**config.mk**
```make
export PLATFORM = asap7
export DESIGN_NAME = fetch_controller_flat
export DESIGN_NICKNAME = d
export VERILOG_FILES = /design/src/rtl/fetch_controller_if.sv /design/src/rtl/fetch_controller.sv /design/src/flat_wrapper.sv
export SDC_FILE = /design/constraint.sdc
export NUM_CORES = 1
export LEC_CHECK = 0
export ABC_AREA = 1
export BUFFER_PORTS_ARGS = -buffer_cell BUFx2_ASAP7_75t_R
export CAP_MARGIN = 20
export CORE_MARGIN = 2
export CORE_UTILIZATION = 55
export CORNER = WC
export DETAILED_ROUTE_END_ITERATION = 12
export GPL_TIMING_DRIVEN = 1
export PLACE_DENSITY_LB_ADDON = 0.08
export SKIP_CTS_REPAIR_TIMING = 1
export SLEW_MARGIN = 30
export SYNTH_ARGS = -nofsm -noshare
export SYNTH_HDL_FRONTEND = slang
export SYNTH_SLANG_ARGS = --single-unit
```
**constraint.sdc**
```tcl
# times in ps, capacitances in fF
create_clock -name clk -period 480 [get_ports clk]
set_input_delay 24 -clock clk [delete_from_list [all_inputs] [get_ports clk]]
set_output_delay 24 -clock clk [all_outputs]
set_load 1 [all_outputs]
```
**src/rtl/fetch_controller_if.sv**
```systemverilog
// Fetch-side bus bundle: instruction-memory port, redirect input and the decode handshake.
// The controller uses the master modport; the memory/decode environment uses slave.
interface fetch_controller_if;
    logic [31:0] imem_addr;
    logic [31:0] imem_instr;
    logic        redirect_valid;
    logic [31:0] redirect_pc;
    logic        out_valid;
    logic        out_ready;
    logic [31:0] out_instr;
    logic [31:0] out_pc;
    logic        fault;

    modport master (
        output imem_addr,
        input  imem_instr,
        input  redirect_valid,
        input  redirect_pc,
        output out_valid,
        input  out_ready,
        output out_instr,
        output out_pc,
        output fault
    );

    modport slave (
        input  imem_addr,
        output imem_instr,
        output redirect_valid,
        output redirect_pc,
        input  out_valid,
        output out_ready,
        input  out_instr,
        input  out_pc,
        input  fault
    );
endinterface

```
**src/rtl/fetch_controller.sv**
```systemverilog
// Instruction fetch sequencer: PC, combinational imem port, 2-entry fetch queue, redirect and fault.
// Define FETCH_PERF_EN to add the perf_fetched / perf_stalled counters.
module fetch_controller #(
    parameter logic [31:0] RESET_PC  = 32'h0000_0000,
    parameter int unsigned MEM_WORDS = 16384
) (
    input  logic              clk,
    input  logic              rst,
    fetch_controller_if.master bus
`ifdef FETCH_PERF_EN
    ,
    output logic [31:0]       perf_fetched,
    output logic [31:0]       perf_stalled
`endif
);

    typedef enum logic {
        ST_FETCH,
        ST_FAULT
    } state_e;

    localparam logic [31:0] MEM_WORDS_W = 32'(MEM_WORDS);

    state_e      state_q, state_d;
    logic [31:0] pc_q, pc_d;
    logic [1:0]  count_q, count_d;
    logic [31:0] ent_instr_q [2];
    logic [31:0] ent_instr_d [2];
    logic [31:0] ent_pc_q    [2];
    logic [31:0] ent_pc_d    [2];

    logic [31:0] pc_word;
    logic        pc_bad;
    logic        deq;
    logic        enq;
    logic [1:0]  slot;

    assign pc_word = {2'b00, pc_q[31:2]};
    assign pc_bad  = (pc_q[1:0] != 2'b00) || (pc_word >= MEM_WORDS_W);
    assign deq     = (count_q != 2'd0) && bus.out_ready;
    assign slot    = count_q - 2'(deq);

    assign bus.imem_addr = pc_word;
    assign bus.out_valid = (count_q != 2'd0);
    assign bus.out_instr = ent_instr_q[0];
    assign bus.out_pc    = ent_pc_q[0];
    assign bus.fault     = (state_q == ST_FAULT);

    always_comb begin
        state_d     = state_q;
        pc_d        = pc_q;
        count_d     = count_q;
        ent_instr_d = ent_instr_q;
        ent_pc_d    = ent_pc_q;
        enq         = 1'b0;

        if (bus.redirect_valid) begin
            state_d = ST_FETCH;
            pc_d    = bus.redirect_pc;
            count_d = 2'd0;
        end else begin
            if (state_q == ST_FETCH) begin
                if (pc_bad) begin
                    state_d = ST_FAULT;
                end else if ((count_q != 2'd2) || deq) begin
                    enq = 1'b1;
                end
            end

            // Pop shifts entry 1 to the head; the push then lands in the first free slot,
            // which may overwrite the shifted head when the queue held a single entry.
            if (deq) begin
                ent_instr_d[0] = ent_instr_q[1];
                ent_pc_d[0]    = ent_pc_q[1];
            end
            if (enq) begin
                ent_instr_d[slot[0]] = bus.imem_instr;
                ent_pc_d[slot[0]]    = pc_q;
                pc_d                 = pc_q + 32'd4;
            end
            count_d = count_q - 2'(deq) + 2'(enq);
        end
    end

    always_ff @(posedge clk) begin
        if (rst) begin
            state_q     <= ST_FETCH;
            pc_q        <= RESET_PC;
            count_q     <= 2'd0;
            ent_instr_q <= '{default: '0};
            ent_pc_q    <= '{default: '0};
        end else begin
            state_q     <= state_d;
            pc_q        <= pc_d;
            count_q     <= count_d;
            ent_instr_q <= ent_instr_d;
            ent_pc_q    <= ent_pc_d;
        end
    end

`ifdef FETCH_PERF_EN
    logic [31:0] perf_fetched_q, perf_fetched_d;
    logic [31:0] perf_stalled_q, perf_stalled_d;

    always_comb begin
        perf_fetched_d = perf_fetched_q + 32'(enq);
        perf_stalled_d = perf_stalled_q + 32'((count_q != 2'd0) && !bus.out_ready);
    end

    always_ff @(posedge clk) begin
        if (rst) begin
            perf_fetched_q <= '0;
            perf_stalled_q <= '0;
        end else begin
            perf_fetched_q <= perf_fetched_d;
            perf_stalled_q <= perf_stalled_d;
        end
    end

    assign perf_fetched = perf_fetched_q;
    assign perf_stalled = perf_stalled_q;
`endif

endmodule

```
**src/flat_wrapper.sv**
```systemverilog
// flat-port wrapper written by rule: the top's interface ports become plain ports
module fetch_controller_flat 
#(
    parameter logic [31:0] RESET_PC  = 32'h0000_0000,
    parameter int unsigned MEM_WORDS = 16384
)
  (clk, rst, bus_imem_addr, bus_imem_instr, bus_redirect_valid, bus_redirect_pc, bus_out_valid, bus_out_ready, bus_out_instr, bus_out_pc, bus_fault);
  fetch_controller_if bus_i ();
  input  logic clk;
  input  logic rst;
  output wire logic [$bits(bus_i.imem_addr)-1:0] bus_imem_addr;
  input wire logic [$bits(bus_i.imem_instr)-1:0] bus_imem_instr;
  input wire logic [$bits(bus_i.redirect_valid)-1:0] bus_redirect_valid;
  input wire logic [$bits(bus_i.redirect_pc)-1:0] bus_redirect_pc;
  output wire logic [$bits(bus_i.out_valid)-1:0] bus_out_valid;
  input wire logic [$bits(bus_i.out_ready)-1:0] bus_out_ready;
  output wire logic [$bits(bus_i.out_instr)-1:0] bus_out_instr;
  output wire logic [$bits(bus_i.out_pc)-1:0] bus_out_pc;
  output wire logic [$bits(bus_i.fault)-1:0] bus_fault;
  assign bus_imem_addr = bus_i.imem_addr;
  assign bus_i.imem_instr = bus_imem_instr;
  assign bus_i.redirect_valid = bus_redirect_valid;
  assign bus_i.redirect_pc = bus_redirect_pc;
  assign bus_out_valid = bus_i.out_valid;
  assign bus_i.out_ready = bus_out_ready;
  assign bus_out_instr = bus_i.out_instr;
  assign bus_out_pc = bus_i.out_pc;
  assign bus_fault = bus_i.fault;
  fetch_controller #(.RESET_PC(RESET_PC), .MEM_WORDS(MEM_WORDS)) u_core (.clk(clk), .rst(rst), .bus(bus_i));
endmodule
```
# ---- Word-level counts from Yosys, hierarchy flattened
# Index checks and enable logic that the tools add are counted.
dict set report word_totals {
  register_bits 163
  output_inout_bits 98
  word_cells 43
  in_bits 68
}
dict set report classes {
  n_addsub 3
  reduce_logical 9
  n_eq_ne 1
  bitwise_logic 2
  mux 18
  order_cmp 3
}
# op n
set op_table {}
lappend op_table {{$mux 32} 7}
lappend op_table {{$bwmux 64} 2}
lappend op_table {{$mux 64} 2}
lappend op_table {{$add 32x3->32 const B} 1}
lappend op_table {{$demux 32 s1} 1}
lappend op_table {{$ge 30x15->1 const B} 1}
lappend op_table {{$mux 1} 6}
lappend op_table {{$reduce_bool 2->1} 3}
lappend op_table {{$add 2x1->2} 1}
lappend op_table {{$ge 2x2->1 const B} 1}
lappend op_table {{$logic_and 1x1->1} 2}
lappend op_table {{$logic_or 1x1->1} 2}
lappend op_table {{$lt 2x1->1 const B} 1}
lappend op_table {{$ne 2x2->1 const B} 1}
lappend op_table {{$not 1->2} 1}
lappend op_table {{$reduce_and 2->1} 1}
lappend op_table {{$reduce_or 2->1} 1}
lappend op_table {{$sub 2x1->2} 1}
lappend op_table {{$not 1->1} 1}

# ---- Longest topological paths before layout
# Gate-level depths: netlist (run 1).
dict set report logic_depth {
  depth_word 10
  mapped_depth 11
  mapped_depth_nobuf 9
}

# ---- Worst setup path before layout (run 1)
# OpenSTA, ideal clock, no wires.
dict set report synth_timing {
  path_type {register to register}
  startpoint {reg u_core.pc_q[21]}
  endpoint {reg u_core.ent_instr_q (netlist bit u_core.bus.out_instr[18])}
  setup_slack_ps 19.7
  stages_incl_launch_ff 12
  arrival_ps 430.3
  path_buffers 2
  path_cell_list {DFFHQNx1 > NAND2x1 > NOR2x1 > NAND3x1 > NOR2x1 > NAND2x1 > NOR2x1 > OAI21x1 > BUFx3 > BUFx4f > NOR2x1 > NOR2x1}
}
dict set report synth_between {
  elab_chain_len 6
}
# item line_no
set synth_rtl {}
lappend synth_rtl {{start, declared} fetch_controller.sv:25} ;# logic [31:0] pc_q, pc_d;
lappend synth_rtl {{start signal, assigned} fetch_controller.sv:94} ;# pc_q <= pc_d;
lappend synth_rtl {{$ge 30x15->1} fetch_controller.sv:39} ;# assign pc_bad = (pc_q[1:0] != 2'b00) || (pc_word >= MEM_WORDS_W);
lappend synth_rtl {{$logic_or 1x1->1} fetch_controller.sv:39}
lappend synth_rtl {{$mux 1} fetch_controller.sv:63} ;# if (pc_bad) begin
lappend synth_rtl {{$mux 1} fetch_controller.sv:62} ;# if (state_q == ST_FETCH) begin
lappend synth_rtl {{$mux 1} fetch_controller.sv:57} ;# if (bus.redirect_valid) begin
lappend synth_rtl {{$mux 64} fetch_controller.sv:76} ;# if (enq) begin
lappend synth_rtl {{end signal, assigned} fetch_controller.sv:96} ;# ent_instr_q <= ent_instr_d;
lappend synth_rtl {{end, declared} fetch_controller.sv:27} ;# logic [31:0] ent_instr_q [2];
# Every way passes these cells. The select of a mux whose other input is x is not followed.
# A chain may end at the register's enable or synchronous reset.

# ---- Worst setup path in the final report (run 1)
dict set report layout_timing {
  startpoint {reg u_core.count_q[1]}
  endpoint {reg u_core.ent_instr_q[21] (netlist name)}
}
dict set report layout_between {
  elab_chain_len 9
  elab_cells_between_ends 17
  classes_between {add/sub (1); order compare (2); eq/ne (1); mux (7); bitwise (1); reduce/logical (5)}
}
# item line_no
set layout_rtl {}
lappend layout_rtl {{start, declared} fetch_controller.sv:26} ;# logic [1:0] count_q, count_d;
lappend layout_rtl {{start signal, assigned} fetch_controller.sv:95} ;# count_q <= count_d;
lappend layout_rtl {{$reduce_bool 2->1} fetch_controller.sv:40} ;# assign deq = (count_q != 2'd0) && bus.out_ready;
lappend layout_rtl {{$logic_and 1x1->1} fetch_controller.sv:40}
lappend layout_rtl {{$sub 2x1->2} fetch_controller.sv:41} ;# assign slot = count_q - 2'(deq);
lappend layout_rtl {{$not 1->2 (implied by the code)} fetch_controller.sv:77} ;# ent_instr_d[slot[0]] = bus.imem_instr;
lappend layout_rtl {{$ge 2x2->1 (implied by the code) or $lt 2x1->1 (tied branches)} fetch_controller.sv:77}
lappend layout_rtl {{$logic_and 1x1->1 (implied by the code)} fetch_controller.sv:77}
lappend layout_rtl {{$mux 32 (implied by the code)} fetch_controller.sv:77}
lappend layout_rtl {{$demux 32 s1} fetch_controller.sv:77}
lappend layout_rtl {{$bwmux 64} fetch_controller.sv:77}
# Several ways; a longest one is shown, not always the timed one. The select of a mux whose other input is x is not followed.

==> results of run 1 <==
==> path summary, 6_finish.rpt <==
| path | start | endpoint | slack [ps] | depth (start not counted) |
|---|---|---|---|---|
| worst max-delay path | u_core.count_q[1]$_SDFF_PP0_ | u_core.ent_instr_q[21]$_SDFFE_PP0P_ | 12 | 9 |
| worst min-delay path | bus_redirect_valid | u_core.pc_q[13]$_SDFFE_PP0P_ | 1 | 4 |
| worst max register to register | u_core.count_q[1]$_SDFF_PP0_ | u_core.ent_instr_q[21]$_SDFFE_PP0P_ | 12 | 9 |
| worst min register to register | u_core.pc_q[5]$_SDFFE_PP0P_ | u_core.pc_q[5]$_SDFFE_PP0P_ | 81 | 1 |
==> worst register-to-register path: cells and delay by family, from the launching register on <==
kind / cells / stage delay, ps
compound gates: 2 / 63
xor+xnor: 1 / 51
flops: 1 / 102
simple gates: 4 / 147
buf+inv: 2 / 84
==> area by class of cell <==
| class | count | share of cell area |
|---|---|---|
| clock buffers | 18 | 0.0213 |
| inverters | 125 | 0.0334 |
| flip-flops and latches | 163 | 0.284 |
| well taps | 114 | 0.0199 |
| clock inverters | 14 | 0.0230 |
| repair buffers | 416 | 0.196 |
| multi-input cells | 667 | 0.422 |
| tie cells | 2 | 0.000523 |
==> placed cells by master, fill, tap and decap left out, types with 3 or more instances in the layout <==
cell                      synthesis  final
NOR3x1_ASAP7_75t_R                3      3
AND3x4_ASAP7_75t_R                8      8
CKINVDCx6p67_ASAP7_75t_R          0      3
NAND3x1_ASAP7_75t_R              51     50
DFFHQNx1_ASAP7_75t_R            163    163
AND3x1_ASAP7_75t_R               20     20
OA21x2_ASAP7_75t_R               60     60
CKINVDCx5p33_ASAP7_75t_R          0      3
AO21x1_ASAP7_75t_R               31     31
BUFx10_ASAP7_75t_R                0     21
NAND2x1_ASAP7_75t_R              78     78
OAI21x1_ASAP7_75t_R             104    104
AOI22x1_ASAP7_75t_R              15     15
BUFx6f_ASAP7_75t_R                1     19
AOI21x1_ASAP7_75t_R              64     64
BUFx5_ASAP7_75t_R                 0      4
NOR2x1_ASAP7_75t_R              207    207
XOR2x2_ASAP7_75t_R                6      6
BUFx2_ASAP7_75t_R               145    381
INVx1_ASAP7_75t_R               124    122
AND2x2_ASAP7_75t_R               12     12
BUFx3_ASAP7_75t_R                17      5
==> synthesized netlist by cell type <==
| cell type | instances | share of area |
|---|---|---|
| AND2x2_ASAP7_75t_R | 12 | 0.0077 |
| AND3x1_ASAP7_75t_R | 20 | 0.013 |
| OAI21x1_ASAP7_75t_R | 104 | 0.089 |
| INVx1_ASAP7_75t_R | 124 | 0.040 |
| AOI21x1_ASAP7_75t_R | 64 | 0.055 |
| AOI22x1_ASAP7_75t_R | 15 | 0.016 |
| NOR2x1_ASAP7_75t_R | 207 | 0.13 |
| BUFx2_ASAP7_75t_R | 145 | 0.077 |
| OR2x2_ASAP7_75t_R | 1 | 0.00064 |
| OA211x2_ASAP7_75t_R | 1 | 0.00085 |
| AO22x1_ASAP7_75t_R | 1 | 0.00096 |
| DFFHQNx1_ASAP7_75t_R | 163 | 0.35 |
| AND3x4_ASAP7_75t_R | 8 | 0.012 |
| AO21x1_ASAP7_75t_R | 31 | 0.020 |
| AND2x4_ASAP7_75t_R | 1 | 0.0011 |
| NAND3x1_ASAP7_75t_R | 51 | 0.060 |
| AND4x1_ASAP7_75t_R | 2 | 0.0015 |
| NOR3x1_ASAP7_75t_R | 3 | 0.0035 |
| INVx2_ASAP7_75t_R | 1 | 0.00043 |
| XOR2x2_ASAP7_75t_R | 6 | 0.0070 |
| BUFx3_ASAP7_75t_R | 17 | 0.011 |
| NAND2x1_ASAP7_75t_R | 78 | 0.050 |
| BUFx4f_ASAP7_75t_R | 8 | 0.0068 |
| BUFx6f_ASAP7_75t_R | 1 | 0.0011 |
| OA21x2_ASAP7_75t_R | 60 | 0.045 |
| NAND2x2_ASAP7_75t_R | 2 | 0.0021 |
| TIELOx1_ASAP7_75t_R | 1 | 0.00032 |
==> state kept, by name, indices dropped and copies added, names as in the netlist <==
signal and flops:
u_core.bus.out_instr 32, u_core.bus.out_pc 32, u_core.ent_instr_q 32, u_core.ent_pc_q 32, u_core.pc_q 32, u_core.count_q 2
u_core.bus.fault 1
==> cell families after synthesis <==
family,synth area share
other,0.000320
AND/OR/NAND/NOR,0.283
AO/OA/AOI/OAI,0.226
XOR/XNOR,0.00704
buffers and inverters,0.136
flip-flops,0.348
==> per-stage QoR <==
stage	cell area (µm²)	TNS (ps)	cells	total power (W)	setup WS, ps
floorplan	137	0	1128	0.000402	19.7
global placement	144	-113	1285	0.000422	-8.53
detailed placement	145	-199	1287	0.000423	-15.1
CTS	152	-274	1319	0.000707	-19.3
global route	167	-99.1	1519	0.000743	-6.87
finish	167	0	1519	0.000724	11.8
==> routing by layer <==
| layer | vias up | part of all wire | GRT usage |
|---|---|---|---|
| M7 | - | 0 | 0 |
| M6 | 0 | 0 | 0 |
| M5 | 0 | 0.036 | 0.0208 |
| M4 | 100 | 0.11 | 0.0415 |
| M3 | 455 | 0.46 | 0.153 |
| M2 | 5101 | 0.40 | 0.189 |
| M1 | 4001 | - | - |
==> report_power, final <==
group / leakage, nW / internal, W / switching [W]
clock network: 107 / 0.000142 / 0.000148
registers: 417 / 0.000325 / 0.00000373
logic: 1730 / 0.0000473 / 0.0000550
==> qor.log, run 1 <==
INFO  detailed_routing route.detailed.wl_per_inst=1.88µm
INFO  sta            final_max_slew_violation_count=0
INFO  sta            finalCritPeriodShare=0.975
INFO  die            initial_core_util=0.566
INFO  detailed_routing route.layer.m2.wl=1130µm
INFO  sta            holdWs=1.41ps
INFO  worst_setup_path crit_arrival=572ps
INFO  cts            clkSlewWorstSetupHoldPaths=27ps
INFO  detailed_routing drc=0
INFO  worst_setup_path crit_fanout=16
INFO  die            floorplan.die_area=391µm²
INFO  detailed_routing via_count_normalized_by_instance_count=6.36
INFO  power          leakage_power_figure=2260nW
INFO  global_routing globalRoute.totalOverflow=0
INFO  cells_and_area drive_above_1_share=0.386
INFO  outcome        run_status=complete, no violations
INFO  detailed_routing drtAntennaViolNets=0
INFO  cells_and_area fillCellCount=1287
INFO  global_routing grt_start_max_net_pins=38
INFO  detailed_routing wl_m3=1320µm
INFO  cts            max-clock-path-buffers=2
INFO  sta            max_slew_margin=0.373
INFO  worst_setup_path cpMaxStageDelayCell=DFFHQNx1_ASAP7_75t_R
INFO  worst_setup_path critical-path-top-cell-by-count=NAND2x2_ASAP7_75t_R
INFO  detailed_routing routed_wirelength=2850µm
INFO  cells_and_area area_growth=22.4%
INFO  sta            finalHoldViolations=0
INFO  sta            fmax=2140MHz
INFO  die            die_x=19.8µm
INFO  detailed_routing drt_first_pass_iters=4
INFO  power          power_per_cell_area=4330nW/µm²
INFO  sta            setup_viol_count_final=0
INFO  cts            tritoncts=done
INFO  power          vdd_drop_max=2.36mV
INFO  cts            htreeDepth=4
INFO  worst_setup_path worstPathRequired=584ps
INFO  placed_design  detailedPlacementHpwl=1980µm
INFO  sta            worst_slew_pin_slew=201ps
INFO  sta            grt_setup_unrepaired=yes
INFO  cells_and_area finish.net_count=1460
INFO  die            io_pins=166
INFO  yosys          postSynthAreaPerCell=0.121µm²
INFO  cts            tritoncts_num_sinks=163
INFO  sta            finalClockSkew=11.2ps
INFO  yosys          synth.yosys.seq_area_share=0.348
INFO  global_routing grt_pass1_wl=4170µm
INFO  detailed_routing routed-wl-m4=301µm
INFO  worst_setup_path timing.critical_path.buf_inv=2
INFO  worst_setup_path cp_cell_sequence=NAND2x2, AND2x4, XOR2x2, INVx4, AND2x2, NAND2x2, BUFx4f, AOI21x1, OA21x2
INFO  worst_setup_path endpoint_class_of_the_critical_path=flop
INFO  cts            tritoncts.num_buffers=17
INFO  cells_and_area multi_input_area=70.7µm²
INFO  worst_setup_path path_delay_family=simple AND/OR/NAND/NOR gates
INFO  global_routing grt_use_total=0.0823
INFO  die            std_cell_rows=57
INFO  flow_run       timing.max_cap.violations=0
INFO  die            core_region_area=242µm²
INFO  yosys          ys_ff_latch=163
INFO  yosys          synth_cell_type_count=27
INFO  yosys          synth_cells=1127
INFO  die            chipHeight=19.8µm
INFO  cells_and_area antenna_cells=0
INFO  yosys          synth-warning-count=1
INFO  global_routing first_global_vias=8027
INFO  cts            worst_skew_pair.late_latency=128ps
INFO  detailed_routing dr_total_vias=9657
INFO  sta            period_minus_slack=468ps
INFO  placed_design  port_buffers=163
INFO  worst_setup_path timing.critical_path.slowest_cell_delay=102ps
INFO  cells_and_area register_area=47.5µm²
INFO  yosys          area_of_the_mapped_netlist=137µm²
INFO  cts            cts_root_buffer=BUFx4_ASAP7_75t_R
INFO  placed_design  gp_congestion=0.562
INFO  detailed_routing detailedRoute.firstIterationViolations=121
INFO  cells_and_area finish.utilization=0.692
INFO  worst_setup_path path_class=flop to flop
INFO  worst_setup_path start_kind=flop
INFO  worst_hold_path timing.hold.worst.class=primary input to flop
No activity file was read; power rests on OpenSTA's default activity.
==> run 2: changes to the inputs <==
--- a/config.mk
+++ b/config.mk
@@ -6,7 +6,7 @@
 export NUM_CORES = 1
 export LEC_CHECK = 0
 export ABC_AREA = 1
-export BUFFER_PORTS_ARGS = -buffer_cell BUFx2_ASAP7_75t_R
+export BUFFER_PORTS_ARGS = -buffer_cell BUFx4_ASAP7_75t_R
 export CAP_MARGIN = 20
 export CORE_MARGIN = 2
 export CORE_UTILIZATION = 55
==> run 2 against run 1 <==
  * Core utilization grew 0.30 points
  * Worst setup slack got worse by 4.8 ps
  * Flip-flop and latch count unchanged
  * Die area unchanged
  * Sequential power is essentially flat
  * Hold slack gained 1.5 ps
  * Wire length shrank 0.11%
  * Cell area grew 0.44%
  * First-iteration DRC count up 11%
  * Combinational power grew 5%
  * Largest power group unchanged
==> qor.log, run 2 (synthesis gave the netlist of run 1 again) <==
INFO  outcome        run_status=complete, no violations
INFO  power          power.sequential.fraction=0.454
INFO  cells_and_area fillCellCount=1293
INFO  power          power.internal=0.000530W
INFO  sta            fmax=2110MHz
INFO  die            io_pins=166
INFO  cts            max-clock-path-buffers=2
INFO  die            floorplan.die_area=391µm²
INFO  cts            tritoncts_num_sinks=163
INFO  worst_setup_path endpoint_class_of_the_critical_path=flop
INFO  die            die_x=19.8µm
INFO  die            initial_core_util=0.566
INFO  cells_and_area drive_above_1_share=0.373
INFO  power          leakage_power_figure=2400nW
INFO  global_routing grt_start_max_net_pins=35
INFO  worst_hold_path hold_depth=6
INFO  flow_run       timing.max_cap.violations=0
INFO  power          power_per_cell_area=4320nW/µm²
INFO  placed_design  port_buffers=163
INFO  sta            finalClockSkew=9.43ps
INFO  worst_setup_path crit_fanout=18
INFO  die            std_cell_rows=57
INFO  global_routing grt_pass1_wl=4150µm
INFO  cts            htreeDepth=4
INFO  worst_setup_path worstReg2RegEnd=u_core.bus.out_instr[25]$_SDFFE_PP0N_
INFO  worst_setup_path r2r_cell_count=11
INFO  worst_hold_path hold-path-endpoint=u_core.bus.out_instr[17]$_SDFFE_PP0N_
INFO  sta            worst_slew_pin_slew=201ps
INFO  detailed_routing route.detailed.wl_per_inst=1.91µm
INFO  cells_and_area finish.net_count=1433
INFO  power          vdd_drop_max=2.15mV
INFO  cts            clkSlewWorstSetupHoldPaths=27ps
INFO  detailed_routing drt_first_pass_iters=5
INFO  worst_setup_path crit_arrival=575ps
INFO  detailed_routing drc=0
INFO  die            core_region_area=242µm²
INFO  sta            setup_viol_count_final=0
INFO  cells_and_area finish.utilization=0.695
INFO  global_routing grt_use_total=0.0820
INFO  cells_and_area area_growth=22.9%
INFO  power          sw_frac_of_total=0.267
INFO  sta            final_max_slew_violation_count=0
INFO  cells_and_area leading_cell_types_in_the_layout_fill_and_taps_excluded=207 x NOR2x1_ASAP7_75t_R, 196 x BUFx2_ASAP7_75t_R, 164 x BUFx4_ASAP7_75t_R
INFO  cells_and_area layout_commonest_cell=NOR2x1_ASAP7_75t_R
INFO  sta            grt_setup_unrepaired=yes
INFO  detailed_routing route.layer.m2.wl=1130µm
INFO  worst_hold_path timing.hold.worst.class=primary input to flop
INFO  placed_design  detailedPlacementHpwl=1970µm
INFO  detailed_routing dr_total_vias=9636
INFO  cts            tritoncts=done
INFO  die            chipHeight=19.8µm
INFO  detailed_routing drtAntennaViolNets=0
INFO  power          comb_power_share=0.150
INFO  detailed_routing routed-wl-m4=328µm
INFO  power          netSwitchingPower=0.000194W
INFO  worst_setup_path worstPathRequired=582ps
INFO  placed_design  cell_count_post_placement=1282
INFO  worst_setup_path path_class=flop to flop
INFO  detailed_routing wl_m3=1290µm
INFO  cts            tritoncts.num_buffers=17
INFO  sta            max_slew_margin=0.371
INFO  placed_design  placement.setup.worst_slack=0.377ps
INFO  power          share_clk_of_total_power=0.397
INFO  sta            period_minus_slack=473ps
INFO  global_routing globalRoute.totalOverflow=0
INFO  detailed_routing via_count_normalized_by_instance_count=6.46
INFO  cells_and_area final_cells=1491
INFO  sta            finalHoldViolations=0
INFO  worst_hold_path worstHoldStart=bus_imem_instr[17]
INFO  global_routing first_global_vias=7832
INFO  cts            cts_root_buffer=BUFx4_ASAP7_75t_R
INFO  sta            fin_ws=7.01ps
INFO  sta            holdWs=2.92ps
INFO  sta            finalCritPeriodShare=0.985
INFO  detailed_routing routed_wirelength=2850µm
INFO  cells_and_area antenna_cells=0
INFO  worst_setup_path regToRegStartpoint=u_core.pc_q[29]$_SDFFE_PP0P_
INFO  sta            setup_total_negative_slack=0ps
INFO  worst_setup_path start_kind=flop
INFO  placed_design  gp_congestion=0.567
INFO  cts            worst_skew_pair.late_latency=126ps
INFO  detailed_routing detailedRoute.firstIterationViolations=134
INFO  worst_setup_path reg2reg_setup_slack=7ps
-- run 2: cell types whose count changed in the layout (fill, tap and decap cells not counted), moves of 2 or more --
cell	change
BUFx2_ASAP7_75t_R	-185
BUFx4_ASAP7_75t_R	+162
BUFx3_ASAP7_75t_R	+4
BUFx6f_ASAP7_75t_R	-4
BUFx10_ASAP7_75t_R	-3
BUFx4f_ASAP7_75t_R	+2
BUFx5_ASAP7_75t_R	-2
CKINVDCx6p67_ASAP7_75t_R	-2
INVx3_ASAP7_75t_R	+2
-- run 2: worst max-delay path: stages, from the launching register on --
cell and delay, ps:
DFFHQNx1_ASAP7_75t_R 88, NAND2x1_ASAP7_75t_R 30, NOR2x1_ASAP7_75t_R 28, NAND3x1_ASAP7_75t_R 39
NOR2x1_ASAP7_75t_R 29, NAND2x1_ASAP7_75t_R 31, BUFx6f_ASAP7_75t_R 52, BUFx3_ASAP7_75t_R 52
OAI21x1_ASAP7_75t_R 22, NAND2x1_ASAP7_75t_R 30, NOR2x1_ASAP7_75t_R 21, NOR2x1_ASAP7_75t_R 21
-- run 2: how the worst max path moves through the flow --
stage          cells after the start                               endpoint                          from
3_5_place_dp                       9  u_core.bus.out_instr[25]$_SDFFE_PP0N_  u_core.count_q[1]$_SDFF_PP0_
4_1_cts                            9  u_core.bus.out_instr[25]$_SDFFE_PP0N_  u_core.count_q[1]$_SDFF_PP0_
5_1_grt                           11  u_core.bus.out_instr[25]$_SDFFE_PP0N_  u_core.pc_q[29]$_SDFFE_PP0P_
3_3_place_gp                       9  u_core.bus.out_instr[24]$_SDFFE_PP0N_  u_core.count_q[1]$_SDFF_PP0_
2_1_floorplan                     11  u_core.bus.out_instr[18]$_SDFFE_PP0N_  u_core.pc_q[21]$_SDFFE_PP0P_
6_report                          11  u_core.bus.out_instr[25]$_SDFFE_PP0N_  u_core.pc_q[29]$_SDFFE_PP0P_
-- run 2: through the flow --
| step | total power, W | cell area [µm²] |
|---|---|---|
| after CTS | 0.000710 | 155 |
| after global routing | 0.000745 | 168 |
| final | 0.000726 | 168 |
| after floorplan | 0.000402 | 137 |
| after global placement | 0.000430 | 149 |
| after detailed placement | 0.000430 | 149 |
-- run 2: layer usage --
| layer | global-route usage | vias to the layer above | share of wire |
|---|---|---|---|
| M7 | 0 | - | 0 |
| M6 | 0 | 0 | 0 |
| M5 | 0.0237 | 0 | 0.035 |
| M4 | 0.0399 | 102 | 0.12 |
| M3 | 0.145 | 491 | 0.45 |
| M2 | 0.195 | 5096 | 0.40 |
| M1 | - | 3947 | - |
-- run 2: final cells by class --
| class | instances | area [µm²] | area share |
|---|---|---|---|
| clock buffers | 19 | 4.01 | 0.0238 |
| inverters | 125 | 5.58 | 0.0332 |
| well taps | 114 | 3.32 | 0.0198 |
| multi-input cells | 667 | 70.6 | 0.420 |
| clock inverters | 12 | 2.33 | 0.0139 |
| tie cells | 2 | 0.0875 | 0.000520 |
| repair buffers | 389 | 34.7 | 0.206 |
| flip-flops and latches | 163 | 47.5 | 0.283 |
-- run 2: power groups by stage --
stage	combinational [W]	clock [W]	sequential [W]
finish	0.000109	0.000288	0.000330
global route	0.000114	0.000301	0.000330
CTS	0.0000895	0.000291	0.000330
detailed placement	0.0000893	0	0.000341
global placement	0.0000891	0	0.000341
floorplan	0.0000618	0	0.000341
